### src/rtl/unidade_busca_pkg.sv
// Shared definitions for the instruction fetch unit.
// Holds the FSM encoding, datapath width and the default halt word.
// No logic; imported by the fetch top level.
package unidade_busca_pkg;

    localparam int LARGURA = 32;

    localparam logic [LARGURA-1:0] PALAVRA_PARADA_PADRAO = 32'hFFFF_FFFF;

    typedef enum logic [1:0] {
        INICIO = 2'd0,
        BUSCA  = 2'd1,
        PARADO = 2'd2
    } estado_t;

endpackage

### src/rtl/unidade_busca.sv
// Instruction fetch unit: owns the PC, drives the memory address and hands fetched words to decode.
// Latency: one edge from address to output register; a redirect costs one bubble cycle.
// Backpressure: pronto low freezes the output register and the PC; optional counter under UNIDADE_BUSCA_CONTADOR_EN.
module unidade_busca
    import unidade_busca_pkg::*;
#(
    parameter int                 PROFUNDIDADE   = 32,
    parameter logic [LARGURA-1:0] PC_INICIAL     = '0,
    parameter logic [LARGURA-1:0] PALAVRA_PARADA = PALAVRA_PARADA_PADRAO
) (
    input  logic               clk,
    input  logic               reset,
    output logic [LARGURA-1:0] endEntrada,
    input  logic [LARGURA-1:0] instrucao,
    input  logic               desvio,
    input  logic [LARGURA-1:0] endDesvio,
    input  logic               pronto,
    output logic               valida,
    output logic [LARGURA-1:0] instr_saida,
    output logic [LARGURA-1:0] pc_saida,
    output logic               parado,
    output logic [LARGURA-1:0] contador_instr
);

    localparam int AW = $clog2(PROFUNDIDADE);

    estado_t       estado;
    estado_t       estado_prox;
    logic [AW-1:0] pc;
    logic          carga;
    logic          eh_parada;
    logic          unused_desvio_alto;

    // Redirect wins; a halt word freezes the PC; otherwise increment, wrapping at the memory depth.
    function automatic logic [AW-1:0] pc_seguinte(
        input logic [AW-1:0] atual,
        input logic          desv,
        input logic [AW-1:0] alvo,
        input logic          parar
    );
        if (desv) begin
            return alvo;
        end else if (parar) begin
            return atual;
        end else begin
            return atual + AW'(1);
        end
    endfunction

    assign endEntrada         = {{(LARGURA-AW){1'b0}}, pc};
    assign eh_parada          = (instrucao == PALAVRA_PARADA);
    assign carga              = (estado == BUSCA) && (!valida || pronto) && !desvio;
    assign parado             = (estado == PARADO);
    // Redirect targets are taken modulo the memory depth; the high bits are intentionally dropped.
    assign unused_desvio_alto = ^endDesvio[LARGURA-1:AW];

    // State register.
    always_ff @(posedge clk or posedge reset) begin
        if (reset) begin
            estado <= INICIO;
        end else begin
            estado <= estado_prox;
        end
    end

    // Next state: redirect overrides everything, halt word parks the unit.
    always_comb begin
        estado_prox = estado;
        case (estado)
            INICIO:  estado_prox = BUSCA;
            BUSCA:   if (carga && eh_parada) estado_prox = PARADO;
            PARADO:  estado_prox = PARADO;
            default: estado_prox = INICIO;
        endcase
        if (desvio) begin
            estado_prox = BUSCA;
        end
    end

    // PC and output register: redirect flushes, load refills, handshake without reload drains.
    always_ff @(posedge clk or posedge reset) begin
        if (reset) begin
            pc          <= PC_INICIAL[AW-1:0];
            valida      <= 1'b0;
            instr_saida <= '0;
            pc_saida    <= '0;
        end else if (desvio) begin
            pc     <= pc_seguinte(pc, 1'b1, endDesvio[AW-1:0], 1'b0);
            valida <= 1'b0;
        end else if (carga) begin
            instr_saida <= instrucao;
            pc_saida    <= endEntrada;
            valida      <= 1'b1;
            pc          <= pc_seguinte(pc, 1'b0, endDesvio[AW-1:0], eh_parada);
        end else if (valida && pronto) begin
            valida <= 1'b0;
        end
    end

`ifdef UNIDADE_BUSCA_CONTADOR_EN
    logic [LARGURA-1:0] contador;

    // Count every accepted handshake, including one coinciding with a redirect.
    always_ff @(posedge clk or posedge reset) begin
        if (reset) begin
            contador <= '0;
        end else if (valida && pronto) begin
            contador <= contador + LARGURA'(1);
        end
    end

    assign contador_instr = contador;
`else
    assign contador_instr = '0;
`endif

endmodule

### config.mk
export PLATFORM = ihp-sg13g2
export DESIGN_NAME = unidade_busca
export DESIGN_NICKNAME = d
export VERILOG_FILES = /design/src/rtl/unidade_busca_pkg.sv /design/src/rtl/unidade_busca.sv
export SDC_FILE = /design/constraint.sdc
export NUM_CORES = 1
export LEC_CHECK = 0
export BUFFER_PORTS_ARGS = -buffer_cell sg13g2_buf_4
export CORE_MARGIN = 22
export CORE_UTILIZATION = 45
export CTS_BUF_LIST = sg13g2_buf_16
export DETAILED_ROUTE_END_ITERATION = 6
export HOLD_SLACK_MARGIN = 0.15
export PLACE_DENSITY = 0.87
export SLEW_MARGIN = 20
export SYNTH_ARGS = -nofsm -noshare
export SYNTH_HDL_FRONTEND = slang
export SYNTH_SLANG_ARGS = --single-unit
### constraint.sdc
create_clock -name clk -period 2.11 [get_ports clk]
set_clock_uncertainty 0.05 [all_clocks]
set_input_delay 0.211 -clock clk [delete_from_list [all_inputs] [get_ports clk]]
set_output_delay 0.211 -clock clk [all_outputs]
set_load 0.05 [all_outputs]
==> reports/results.ini, run 1 <==
[run_status]
status=completed

[drt]
wl_metal3_um=5260
metal2_length_um=4980
antenna_left=0
viasPerCell=4.74
wl_metal4_um=43
dr.pass1.iters=4
vias=1563
routed_wirelength_um=10300
drtIter0Drc=83
drc=0
wl_per_cell_um=31.2

[flow_run]
drv_cap=0

[global_route]
grt_max_degree=9
grt_pass1_vias=1791
grt_antenna_before_repair=0
use_metal2_pct=16.5
grt_pass1_wl_um=14400
busiest_layer=Metal2
grt_usage_pct=7.13
metal3_usage_pct=12.4
grt_overflow_total=0
grt.metal4_usage_pct=0

[synth]
synth_cell_types=22
netlist_top_cells_count=buf_1 (87), dfrbpq_1 (45), mux2_1 (36), nand4_1 (13)
synth_most_common_cell=buf_1
synth_cells=225
synth_top_area_share_pct=53.3
yosysWarnings=1
synth-seq-area-share_pct=53.3
syn_area_um2=4140
synth.avg_cell_area_um2=18.4
synth_seq_cells=45
synth_area_leaders=dfrbpq_1 (53%), mux2_1 (16%), buf_1 (15%), nand4_1 (3.4%), buf_8 (1.7%)
yosys.area.top_type=dfrbpq_1
ys.flop_type=dfrbpq_1

[timing]
drv_slew=0
fin_tns_setup_ns=0
fin_crit_ns=1.48
fin_hold_ws_ns=0.168
fmax_ghz=0.675
worst_pin_slew_ns=0.387
post-route-period-util_pct=70.3
drv_fanout=0
setup_viol=0
rsz0062_at_grt=no
final_hold_viol_count=0
slew_headroom_pct=84.6

[finish]
ff_latch_area_um2=2200
post-route-util_pct=64.2
fin_cells=330
fill_cells=427
nets=397
drive_above_1_share_pct=29.7
antennaDiodeCount=0
fin_area_um2=5800
area.growth.synth_to_final_pct=40.2
multi_input_area_um2=1180

[floorplan]
design.core.area_um2=9030
die-area_um2=19600
num_rows=25
initial_utilization_pct=45.8
chipWidth_um=140
ioPinCount=198
taps=0
die_h_um=140

[clocking]
cts_buffers=9
h-tree-depth=3
clk_pin_slew_ns=0.02
cts_root_buf=buf_16
clk_path_buf_depth=2
insertion_delay_ns=0.16
cts_sinks=45
cts_setup_buffers=0
cts_resized=0
cts_tree=built

[place]
dp_cells=317
globalplace.congestion=0.629
placed_cell_area_um2=5360
port_buffers=84
dpl.hpwl_um=8920

[setup_path]
worstReg2RegStart=estado[0]$_DFFE_PP0P_
crit_required_ns=2.10
worstSetupStartpointType=input port
slowest_delay_ns=0.36
crit_start=desvio
ff2ff_path_depth=6
path_cells=dlygate4sd3_1, buf_4, nor2_1, buf_1, buf_1, mux2_1
cpMostUsedCell=buf_1
setup.worst_path.end_class=flop
r2r_setup_slack_ns=0.65
cp.arrival_ns=1.47
critPathKind=input port to flop
slowest_stage=dlygate4sd3_1
rr_endpoint=instr_saida[2]$_DFFE_PP0P_
crit_fanout=8

[power]
ir_drop_uv=4810
leakage_nw=252
p_per_area_nw_per_um2=490

[hold_path]
holdPathStages=3
hold_path_class=input port to flop
min-delay-start=endDesvio[3]
min_to=pc[3]$_DFFE_PP0P_

placed cells by master (no fill, tap or decap), drive strengths merged, types with 2 or more instances in the layout:
cell type  netlist  routed
buf             91     107
tielo            1      86
dfrbpq          45      45
mux2            37      37
nand4           13      13
inv              5       8
a21oi            7       7
o21ai            6       6
nand2            5       5
xnor2            4       4
nand2b           2       2
nor4             2       2
and4             2       2
cells by family (layout without fill, tap and decap cells):
| logic type | Yosys count | after routing | share of synthesized area [%] |
|---|---|---|---|
| flip-flops | 45 | 45 | 53.3 |
| other | 1 | 86 | 0.176 |
| AND/OR/NAND/NOR | 28 | 28 | 7.50 |
| buffers and inverters | 96 | 116 | 18.0 |
| multiplexers | 37 | 37 | 16.3 |
| XOR/XNOR | 5 | 5 | 1.76 |
| AO/OA/AOI/OAI | 13 | 13 | 2.98 |
area by class of cell:
| class | instances | share of cell area, % |
|---|---|---|
| clock buffer | 9 | 7.04 |
| clock inverter | 3 | 0.282 |
| inverter | 5 | 0.469 |
| multi-input combinational | 83 | 20.3 |
| sequential | 45 | 38.0 |
| tie | 86 | 10.8 |
| timing repair buffer | 99 | 23.1 |
report_power, final:
| part | switching, mW | internal (mW) |
|---|---|---|
| Clock | 0.251 | 0.623 |
| Combinational | 0.438 | 0.213 |
| Sequential | 0.0465 | 1.27 |
worst max path at each step:
stage                                 end  slack [ns]  cells past startpoint
6_report       instr_saida[2]$_DFFE_PP0P_        0.63                      6
5_1_grt        instr_saida[2]$_DFFE_PP0P_        0.53                      6
4_1_cts        instr_saida[2]$_DFFE_PP0P_        0.62                      6
3_5_place_dp   instr_saida[2]$_DFFE_PP0P_        0.59                      7
3_3_place_gp      pc_saida[2]$_DFFE_PP0P_        0.62                      7
2_1_floorplan       estado[0]$_DFFE_PP0P_        0.86                      1
per-layer routing:
| layer | part of all wire, % | up-vias |
|---|---|---|
| Metal5 | 0 | - |
| Metal4 | 0.42 | 0 |
| Metal3 | 51 | 12 |
| Metal2 | 48 | 716 |
| Metal1 | - | 835 |
timing repair:
item / 4_1_cts / 5_1_grt
hold buffers: 1 / 0
setup endpoints to repair: 0 / 0
endpoints found under the hold margin: 2 / 0
per-stage QoR:
| stage | setup slack [ns] | power (mW) |
|---|---|---|
| 2_1_floorplan | 0.856 | 1.78 |
| 3_3_place_gp | 0.622 | 1.96 |
| 3_5_place_dp | 0.592 | 1.96 |
| 4_1_cts | 0.620 | 2.85 |
| 5_1_grt | 0.534 | 2.92 |
| 6_report | 0.628 | 2.84 |
sequential cells by signal, summed over array words and instances, names as in the netlist:
name         cells
pc               5
estado           2
valida           1
instr_saida     32
pc_saida         5
worst max-delay path: cells and delay by family:
family,cells,cell delay (ns)
buffers and inverters,4,0.93
AND/OR/NAND/NOR,1,0.12
multiplexers,1,0.21
No activity file was read; power rests on OpenSTA's default activity.
==> run 2, diff against run 1 <==
Settings changed: CORE_UTILIZATION 45 to 42, PLACE_DENSITY 0.87 to 0.82.
Clock period 2.11 ns to 1.5 ns, I/O delays scaled along.
==> run 2 against run 1 <==
  * Critical path depth is 2 higher
  * Final area grew 11%
  * Count of clock-buffer cells in the layout unchanged
  * Clock power grew 42%
  * Hold slack better by 0.071 ns
  * Largest power group unchanged
  * Die area grew 4.9%
  * Critical path type unchanged
  * Non-clock buffer count grew 41
  * Wire length grew 15%
==> reports/results.ini, run 2 (synthesized netlist as in run 1, its figures left out) <==
[clocking]
cts_sinks=45  ; unchanged
cts_setup_buffers=0  ; unchanged
insertion_delay_ns=0.16  ; about the same
clk_path_buf_depth=2  ; unchanged
h-tree-depth=3  ; unchanged
cts_root_buf=buf_16  ; unchanged
cts_buffers=9  ; unchanged
cts_tree=built  ; unchanged
clk_pin_slew_ns=0.02  ; about the same

[setup_path]
crit_required_ns=1.48  ; was 2.10 ns
worstSetupStartpointType=input port  ; unchanged
path_cells=dlygate4sd3_1, buf_4, nand4_1, nor4_2, buf_2, a21oi_1, xnor2_1, o21ai_1  ; was dlygate4sd3_1, buf_4, nor2_1, buf_1, buf_1, mux2_1
worstReg2RegStart=estado[0]$_DFFE_PP0P_  ; unchanged
crit_fanout=7  ; was 8
rr_endpoint=instr_saida[24]$_DFFE_PP0P_  ; was instr_saida[2]$_DFFE_PP0P_
r2r_setup_slack_ns=0.20  ; was 0.65 ns
ff2ff_path_depth=6  ; unchanged
setup.worst_path.end_class=flop  ; unchanged
slowest_stage=dlygate4sd3_1  ; unchanged
slowest_delay_ns=0.36  ; about the same
critPathKind=input port to flop  ; unchanged
cp.arrival_ns=1.38  ; was 1.47 ns
critPathTopFamily=buffers and inverters  ; unchanged
worstPathBufferInverterCount=3  ; was 4

[timing]
drv_slew=0  ; unchanged
final_hold_viol_count=0  ; unchanged
fmax_ghz=0.716
rsz0062_at_grt=no  ; unchanged
post-route-period-util_pct=93.1
slew_headroom_pct=90.8  ; was 84.6%
fin_hold_ws_ns=0.239  ; was 0.168 ns
fin_tns_setup_ns=0  ; unchanged
worst_pin_slew_ns=0.231  ; was 0.387 ns
setup_ws_ns=0.103  ; was 0.628 ns
fin_crit_ns=1.40
drv_fanout=0  ; unchanged
setup_viol=0  ; unchanged

[run_status]
status=completed  ; unchanged

[power]
ir_drop_uv=7100  ; was 4810 uV
power_frac_comb_pct=24.2  ; was 22.9%
p_per_area_nw_per_um2=633  ; was 490 nW/um^2
switching_share_pct=26.1  ; was 25.9%
p_sw_mw=1.07  ; was 735 uW
seqPwrFrac_pct=45.4  ; was 46.3%
total_power_mw=4.09  ; was 2.84 mW
clockPowerShare_pct=30.4  ; was 30.8%
leakage_nw=271  ; was 252 nW
p_int_mw=3.02  ; was 2.11 mW

[place]
dp_cells=321  ; was 317
place_ws_ns=0.236  ; was 0.592 ns
globalplace.congestion=0.610  ; was 0.629
placed_cell_area_um2=5410  ; was 5360 um^2
dpl.hpwl_um=9170  ; was 8920 um
port_buffers=84  ; unchanged

[finish]
area.growth.synth_to_final_pct=56.1  ; was 40.2%
fin_area_um2=6450  ; was 5800 um^2
antennaDiodeCount=0  ; unchanged
post-route-util_pct=66.4  ; was 64.2%
most-common-layout-cells=tielo (86), buf_4 (84), dfrbpq_1 (45)  ; unchanged
reg_top3=instr_saida x32, pc x5, pc_saida x5  ; unchanged
layout_commonest_cell=tielo  ; unchanged
fin_cells=371  ; was 330
largest_register_ffs=32  ; unchanged
multi_input_area_um2=1180  ; unchanged
ff_latch_area_um2=2200  ; unchanged
nets=438  ; was 397
fill_cells=424  ; was 427
drive_above_1_share_pct=27.8  ; was 29.7%
regMostFlops=instr_saida  ; unchanged

[global_route]
grt_antenna_before_repair=0  ; unchanged
grt_overflow_total=0  ; unchanged
grt_max_degree=9  ; unchanged
grt_pass1_wl_um=16300  ; was 14400 um
grt_pass1_vias=2008  ; was 1791
grt_usage_pct=7.67  ; was 7.13%

[drt]
drtIter0Drc=102  ; was 83
wl_per_cell_um=31.9  ; was 31.2 um
metal2_length_um=6110  ; was 4980 um
drc=0  ; unchanged
routed_wirelength_um=11800  ; was 10300 um
vias=1772  ; was 1563
viasPerCell=4.78  ; was 4.74
antenna_left=0  ; unchanged
wl_metal3_um=5630  ; was 5260 um
wl_metal4_um=77  ; was 43 um
dr.pass1.iters=3  ; was 4

[floorplan]
initial_utilization_pct=42.6  ; was 45.8%
taps=0  ; unchanged
die-area_um2=20500  ; was 19600 um^2
die_h_um=143  ; was 140 um
chipWidth_um=143  ; was 140 um
num_rows=26  ; was 25
design.core.area_um2=9720  ; was 9030 um^2
ioPinCount=198  ; unchanged

[flow_run]
drv_cap=0  ; unchanged

[hold_path]
hold_path_class=input port to asynchronous set/reset pin  ; was input port to flop

-- run 2: cell types whose count changed in the layout (fill, tap and decap cells not counted) --
cell           before  now
dlygate4sd3_1       1   38
buf_2               0    4
buf_8               0    1
buf_1              14   13
-- run 2: layer usage --
metal   share of wire [%]  vias up  GRT usage (%)
Metal5                  0        -              0
Metal4               0.65        0              0
Metal3                 48       21           12.6
Metal2                 52      828           18.8
Metal1                  -      923              -
-- run 2: what timing repair did --
item,CTS,global route
setup endpoints to repair,0,3
endpoints found under the hold margin,38,0
resized for setup,0,2
hold buffers,38,0
-- run 2: worst max-delay path by stage --
stage,startpoint,end,slack (ns),cells past startpoint
4_1_cts,instrucao[20],pc[0]$_DFFE_PP0P_,0.06,8
3_5_place_dp,estado[0]$_DFFE_PP0P_,instr_saida[24]$_DFFE_PP0P_,0.24,6
2_1_floorplan,reset,estado[0]$_DFFE_PP0P_,0.31,1
6_report,instrucao[21],pc[0]$_DFFE_PP0P_,0.10,8
3_3_place_gp,estado[0]$_DFFE_PP0P_,instr_saida[13]$_DFFE_PP0P_,0.23,6
5_1_grt,instrucao[21],pc[0]$_DFFE_PP0P_,0.02,8
-- run 2: power groups by stage --
| stage | logic, mW | registers, mW | clock network, mW |
|---|---|---|---|
| 3_3_place_gp | 0.901 | 1.86 | 0 |
| 2_1_floorplan | 0.403 | 2.10 | 0 |
| 4_1_cts | 0.975 | 1.85 | 1.25 |
| 5_1_grt | 1.03 | 1.87 | 1.29 |
| 6_report | 0.988 | 1.86 | 1.24 |
| 3_5_place_dp | 0.909 | 1.86 | 0 |
-- run 2: final cells by class --
cell class	count	share of cell area (%)
Inverter	5	0.422
Tie cell	86	9.67
Sequential cell	45	34.2
Multi-Input combinational cell	83	18.3
Timing Repair Buffer	140	30.9
Clock buffer	9	6.33
Clock inverter	3	0.253
==> run 3, diff against run 2 <==
Settings changed: PLACE_DENSITY 0.82 to 0.85.
==> run 3 against run 2 <==
  * Register-to-register slack about the same
  * Worst setup slack better by 0.020 ns
  * First-iteration DRC count down 7.8%
  * Clock power about the same
  * Final area about the same
  * Critical endpoint is now pc[4]$_DFFE_PP0P_
==> reports/results.ini, run 3 (synthesized netlist as in run 1, its figures left out) <==
[run_status]
status=completed  ; unchanged

[clocking]
cts_buffers=9  ; unchanged
cts_tree=built  ; unchanged
cts_sinks=45  ; unchanged
h-tree-depth=3  ; unchanged
clk_pin_slew_ns=0.02  ; about the same
clk_path_buf_depth=2  ; unchanged
cts_root_buf=buf_16  ; unchanged
insertion_delay_ns=0.16  ; about the same

[drt]
antenna_left=0  ; unchanged
vias=1793  ; was 1772
wl_metal4_um=114  ; was 77 um
metal2_length_um=6150  ; was 6110 um
drc=0  ; unchanged
dr.pass1.iters=4  ; was 3
viasPerCell=4.87  ; was 4.78
routed_wirelength_um=11800  ; about the same
drtIter0Drc=94  ; was 102
wl_per_cell_um=32.2  ; was 31.9 um
wl_metal3_um=5570  ; was 5630 um

[global_route]
grt_overflow_total=0  ; unchanged
grt_pass1_wl_um=16200  ; was 16300 um
grt_usage_pct=7.67  ; unchanged
grt_pass1_vias=1947  ; was 2008
grt_max_degree=9  ; unchanged
grt_antenna_before_repair=0  ; unchanged

[floorplan]
initial_utilization_pct=42.6  ; unchanged
die_h_um=143  ; unchanged
taps=0  ; unchanged
num_rows=26  ; unchanged
design.core.area_um2=9720  ; unchanged
ioPinCount=198  ; unchanged
chipWidth_um=143  ; unchanged
die-area_um2=20500  ; unchanged

[finish]
fill_cells=435  ; was 424
most-common-layout-cells=tielo (86), buf_4 (84), dfrbpq_1 (45)  ; unchanged
post-route-util_pct=66.4  ; about the same
area.growth.synth_to_final_pct=55.9  ; was 56.1%
nets=435  ; was 438
layout_commonest_cell=tielo  ; unchanged
largest_register_ffs=32  ; unchanged
drive_above_1_share_pct=29.6  ; was 27.8%
reg_top3=instr_saida x32, pc x5, pc_saida x5  ; unchanged
fin_area_um2=6450  ; about the same
ff_latch_area_um2=2200  ; unchanged
antennaDiodeCount=0  ; unchanged
multi_input_area_um2=1180  ; unchanged
regMostFlops=instr_saida  ; unchanged

[setup_path]
critPathTopFamily=buffers and inverters  ; unchanged
crit_required_ns=1.48  ; about the same
worstPathBufferInverterCount=3  ; unchanged
cp.arrival_ns=1.35  ; was 1.38 ns
r2r_setup_slack_ns=0.19  ; was 0.20 ns
cp_num_cells=8  ; unchanged
slowest_delay_ns=0.35  ; was 0.36 ns
critPathKind=input port to flop  ; unchanged
endpoint=pc[4]$_DFFE_PP0P_  ; was pc[0]$_DFFE_PP0P_
ff2ff_path_depth=6  ; unchanged
worstSetupStartpointType=input port  ; unchanged
path_cells=dlygate4sd3_1, buf_4, nand4_1, nor4_2, buf_8, a21oi_1, xnor2_1, o21ai_1  ; was dlygate4sd3_1, buf_4, nand4_1, nor4_2, buf_2, a21oi_1, xnor2_1, o21ai_1
crit_fanout=7  ; unchanged
rr_endpoint=instr_saida[10]$_DFFE_PP0P_  ; was instr_saida[24]$_DFFE_PP0P_
crit_start=instrucao[11]  ; was instrucao[21]
slowest_stage=dlygate4sd3_1  ; unchanged
setup.worst_path.end_class=flop  ; unchanged
worstReg2RegStart=estado[0]$_DFFE_PP0P_  ; unchanged

[timing]
drv_fanout=0  ; unchanged
post-route-period-util_pct=91.8  ; was 93.1%
final_hold_viol_count=0  ; unchanged
slew_headroom_pct=92.1  ; was 90.8%
drv_slew=0  ; unchanged
fmax_ghz=0.726  ; was 0.716 GHz
fin_tns_setup_ns=0  ; unchanged
worst_pin_slew_ns=0.198  ; was 0.231 ns
setup_viol=0  ; unchanged
rsz0062_at_grt=no  ; unchanged
fin_crit_ns=1.38  ; was 1.40 ns

[power]
leakage_nw=271  ; about the same
p_per_area_nw_per_um2=634  ; was 633 nW/um^2
clockPowerShare_pct=30.4  ; about the same
p_sw_mw=1.07  ; about the same
power_frac_comb_pct=24.2  ; about the same
p_int_mw=3.02  ; about the same
seqPwrFrac_pct=45.4  ; about the same
ir_drop_uv=10200  ; was 7100 uV
switching_share_pct=26.2  ; was 26.1%

[place]
port_buffers=84  ; unchanged
placed_cell_area_um2=5370  ; was 5410 um^2
globalplace.congestion=0.616  ; was 0.610
dpl.hpwl_um=8850  ; was 9170 um

[hold_path]
hold_path_class=input port to flop  ; was input port to asynchronous set/reset pin

[flow_run]
drv_cap=0  ; unchanged

run 3: cell types whose count changed in the layout (fill, tap and decap cells not counted):
cell	change
buf_2	+5
buf_1	-8
buf_8	+1
dlygate4sd3_1	-1
run 3: through the flow:
step           hold WS [ns]  worst slack [ns]  total power, mW  cells
6_report              0.164             0.123             4.09    368
3_3_place_gp          0.238             0.218             2.76    317
2_1_floorplan         0.196             0.307             2.50    310
3_5_place_dp          0.243             0.158             2.77    317
5_1_grt               0.153            0.0443             4.18    368
4_1_cts               0.152           0.00529             4.08    366
run 3: per-layer routing:
metal | vias to the layer above | global-route usage (%) | share of wire [%]
Metal1 | 918 | - | -
Metal2 | 839 | 19.3 | 52
Metal3 | 36 | 12.2 | 47
Metal4 | 0 | 0 | 0.96
Metal5 | - | 0 | 0
run 3: power groups by stage:
stage | registers, mW | clock network, mW | logic [mW]
6_report | 1.85 | 1.24 | 0.988
5_1_grt | 1.87 | 1.29 | 1.03
4_1_cts | 1.85 | 1.26 | 0.968
3_5_place_dp | 1.86 | 0 | 0.905
3_3_place_gp | 1.86 | 0 | 0.902
2_1_floorplan | 2.10 | 0 | 0.403
run 3: worst min-delay path by stage:
stage	from	end	slack (ns)	cells past startpoint
after global routing	instrucao[12]	instr_saida[12]$_DFFE_PP0P_	0.15	2
final	instrucao[12]	instr_saida[12]$_DFFE_PP0P_	0.16	2
after CTS	instrucao[12]	instr_saida[12]$_DFFE_PP0P_	0.15	2
after detailed placement	estado[1]$_DFFE_PP0P_	estado[0]$_DFFE_PP0P_	0.24	1
after floorplan	endDesvio[3]	pc[3]$_DFFE_PP0P_	0.20	2
after global placement	estado[1]$_DFFE_PP0P_	estado[0]$_DFFE_PP0P_	0.24	1
run 3: what timing repair did:
item	4_1_cts	5_1_grt
endpoints found under the hold margin	37	0
resized for setup	0	0
setup endpoints to repair	0	6
setup buffers	0	2
hold buffers	37	0
run 3: area by class of cell:
type                            instances  area share (%)
Sequential cell                        45            34.2
Timing Repair Buffer                  137            30.8
Multi-Input combinational cell         83            18.3
Tie cell                               86            9.68
Clock buffer                            9            6.33
Inverter                                5           0.422
Clock inverter                          3           0.253
run 3: worst reg2reg max path: stages (launching register included):
cell and delay [ns]:
dfrbpq_1 0.19, nor2b_2 0.19, nand2_1 0.11, nor2_1 0.10, buf_2 0.17, buf_2 0.18, mux2_1 0.20
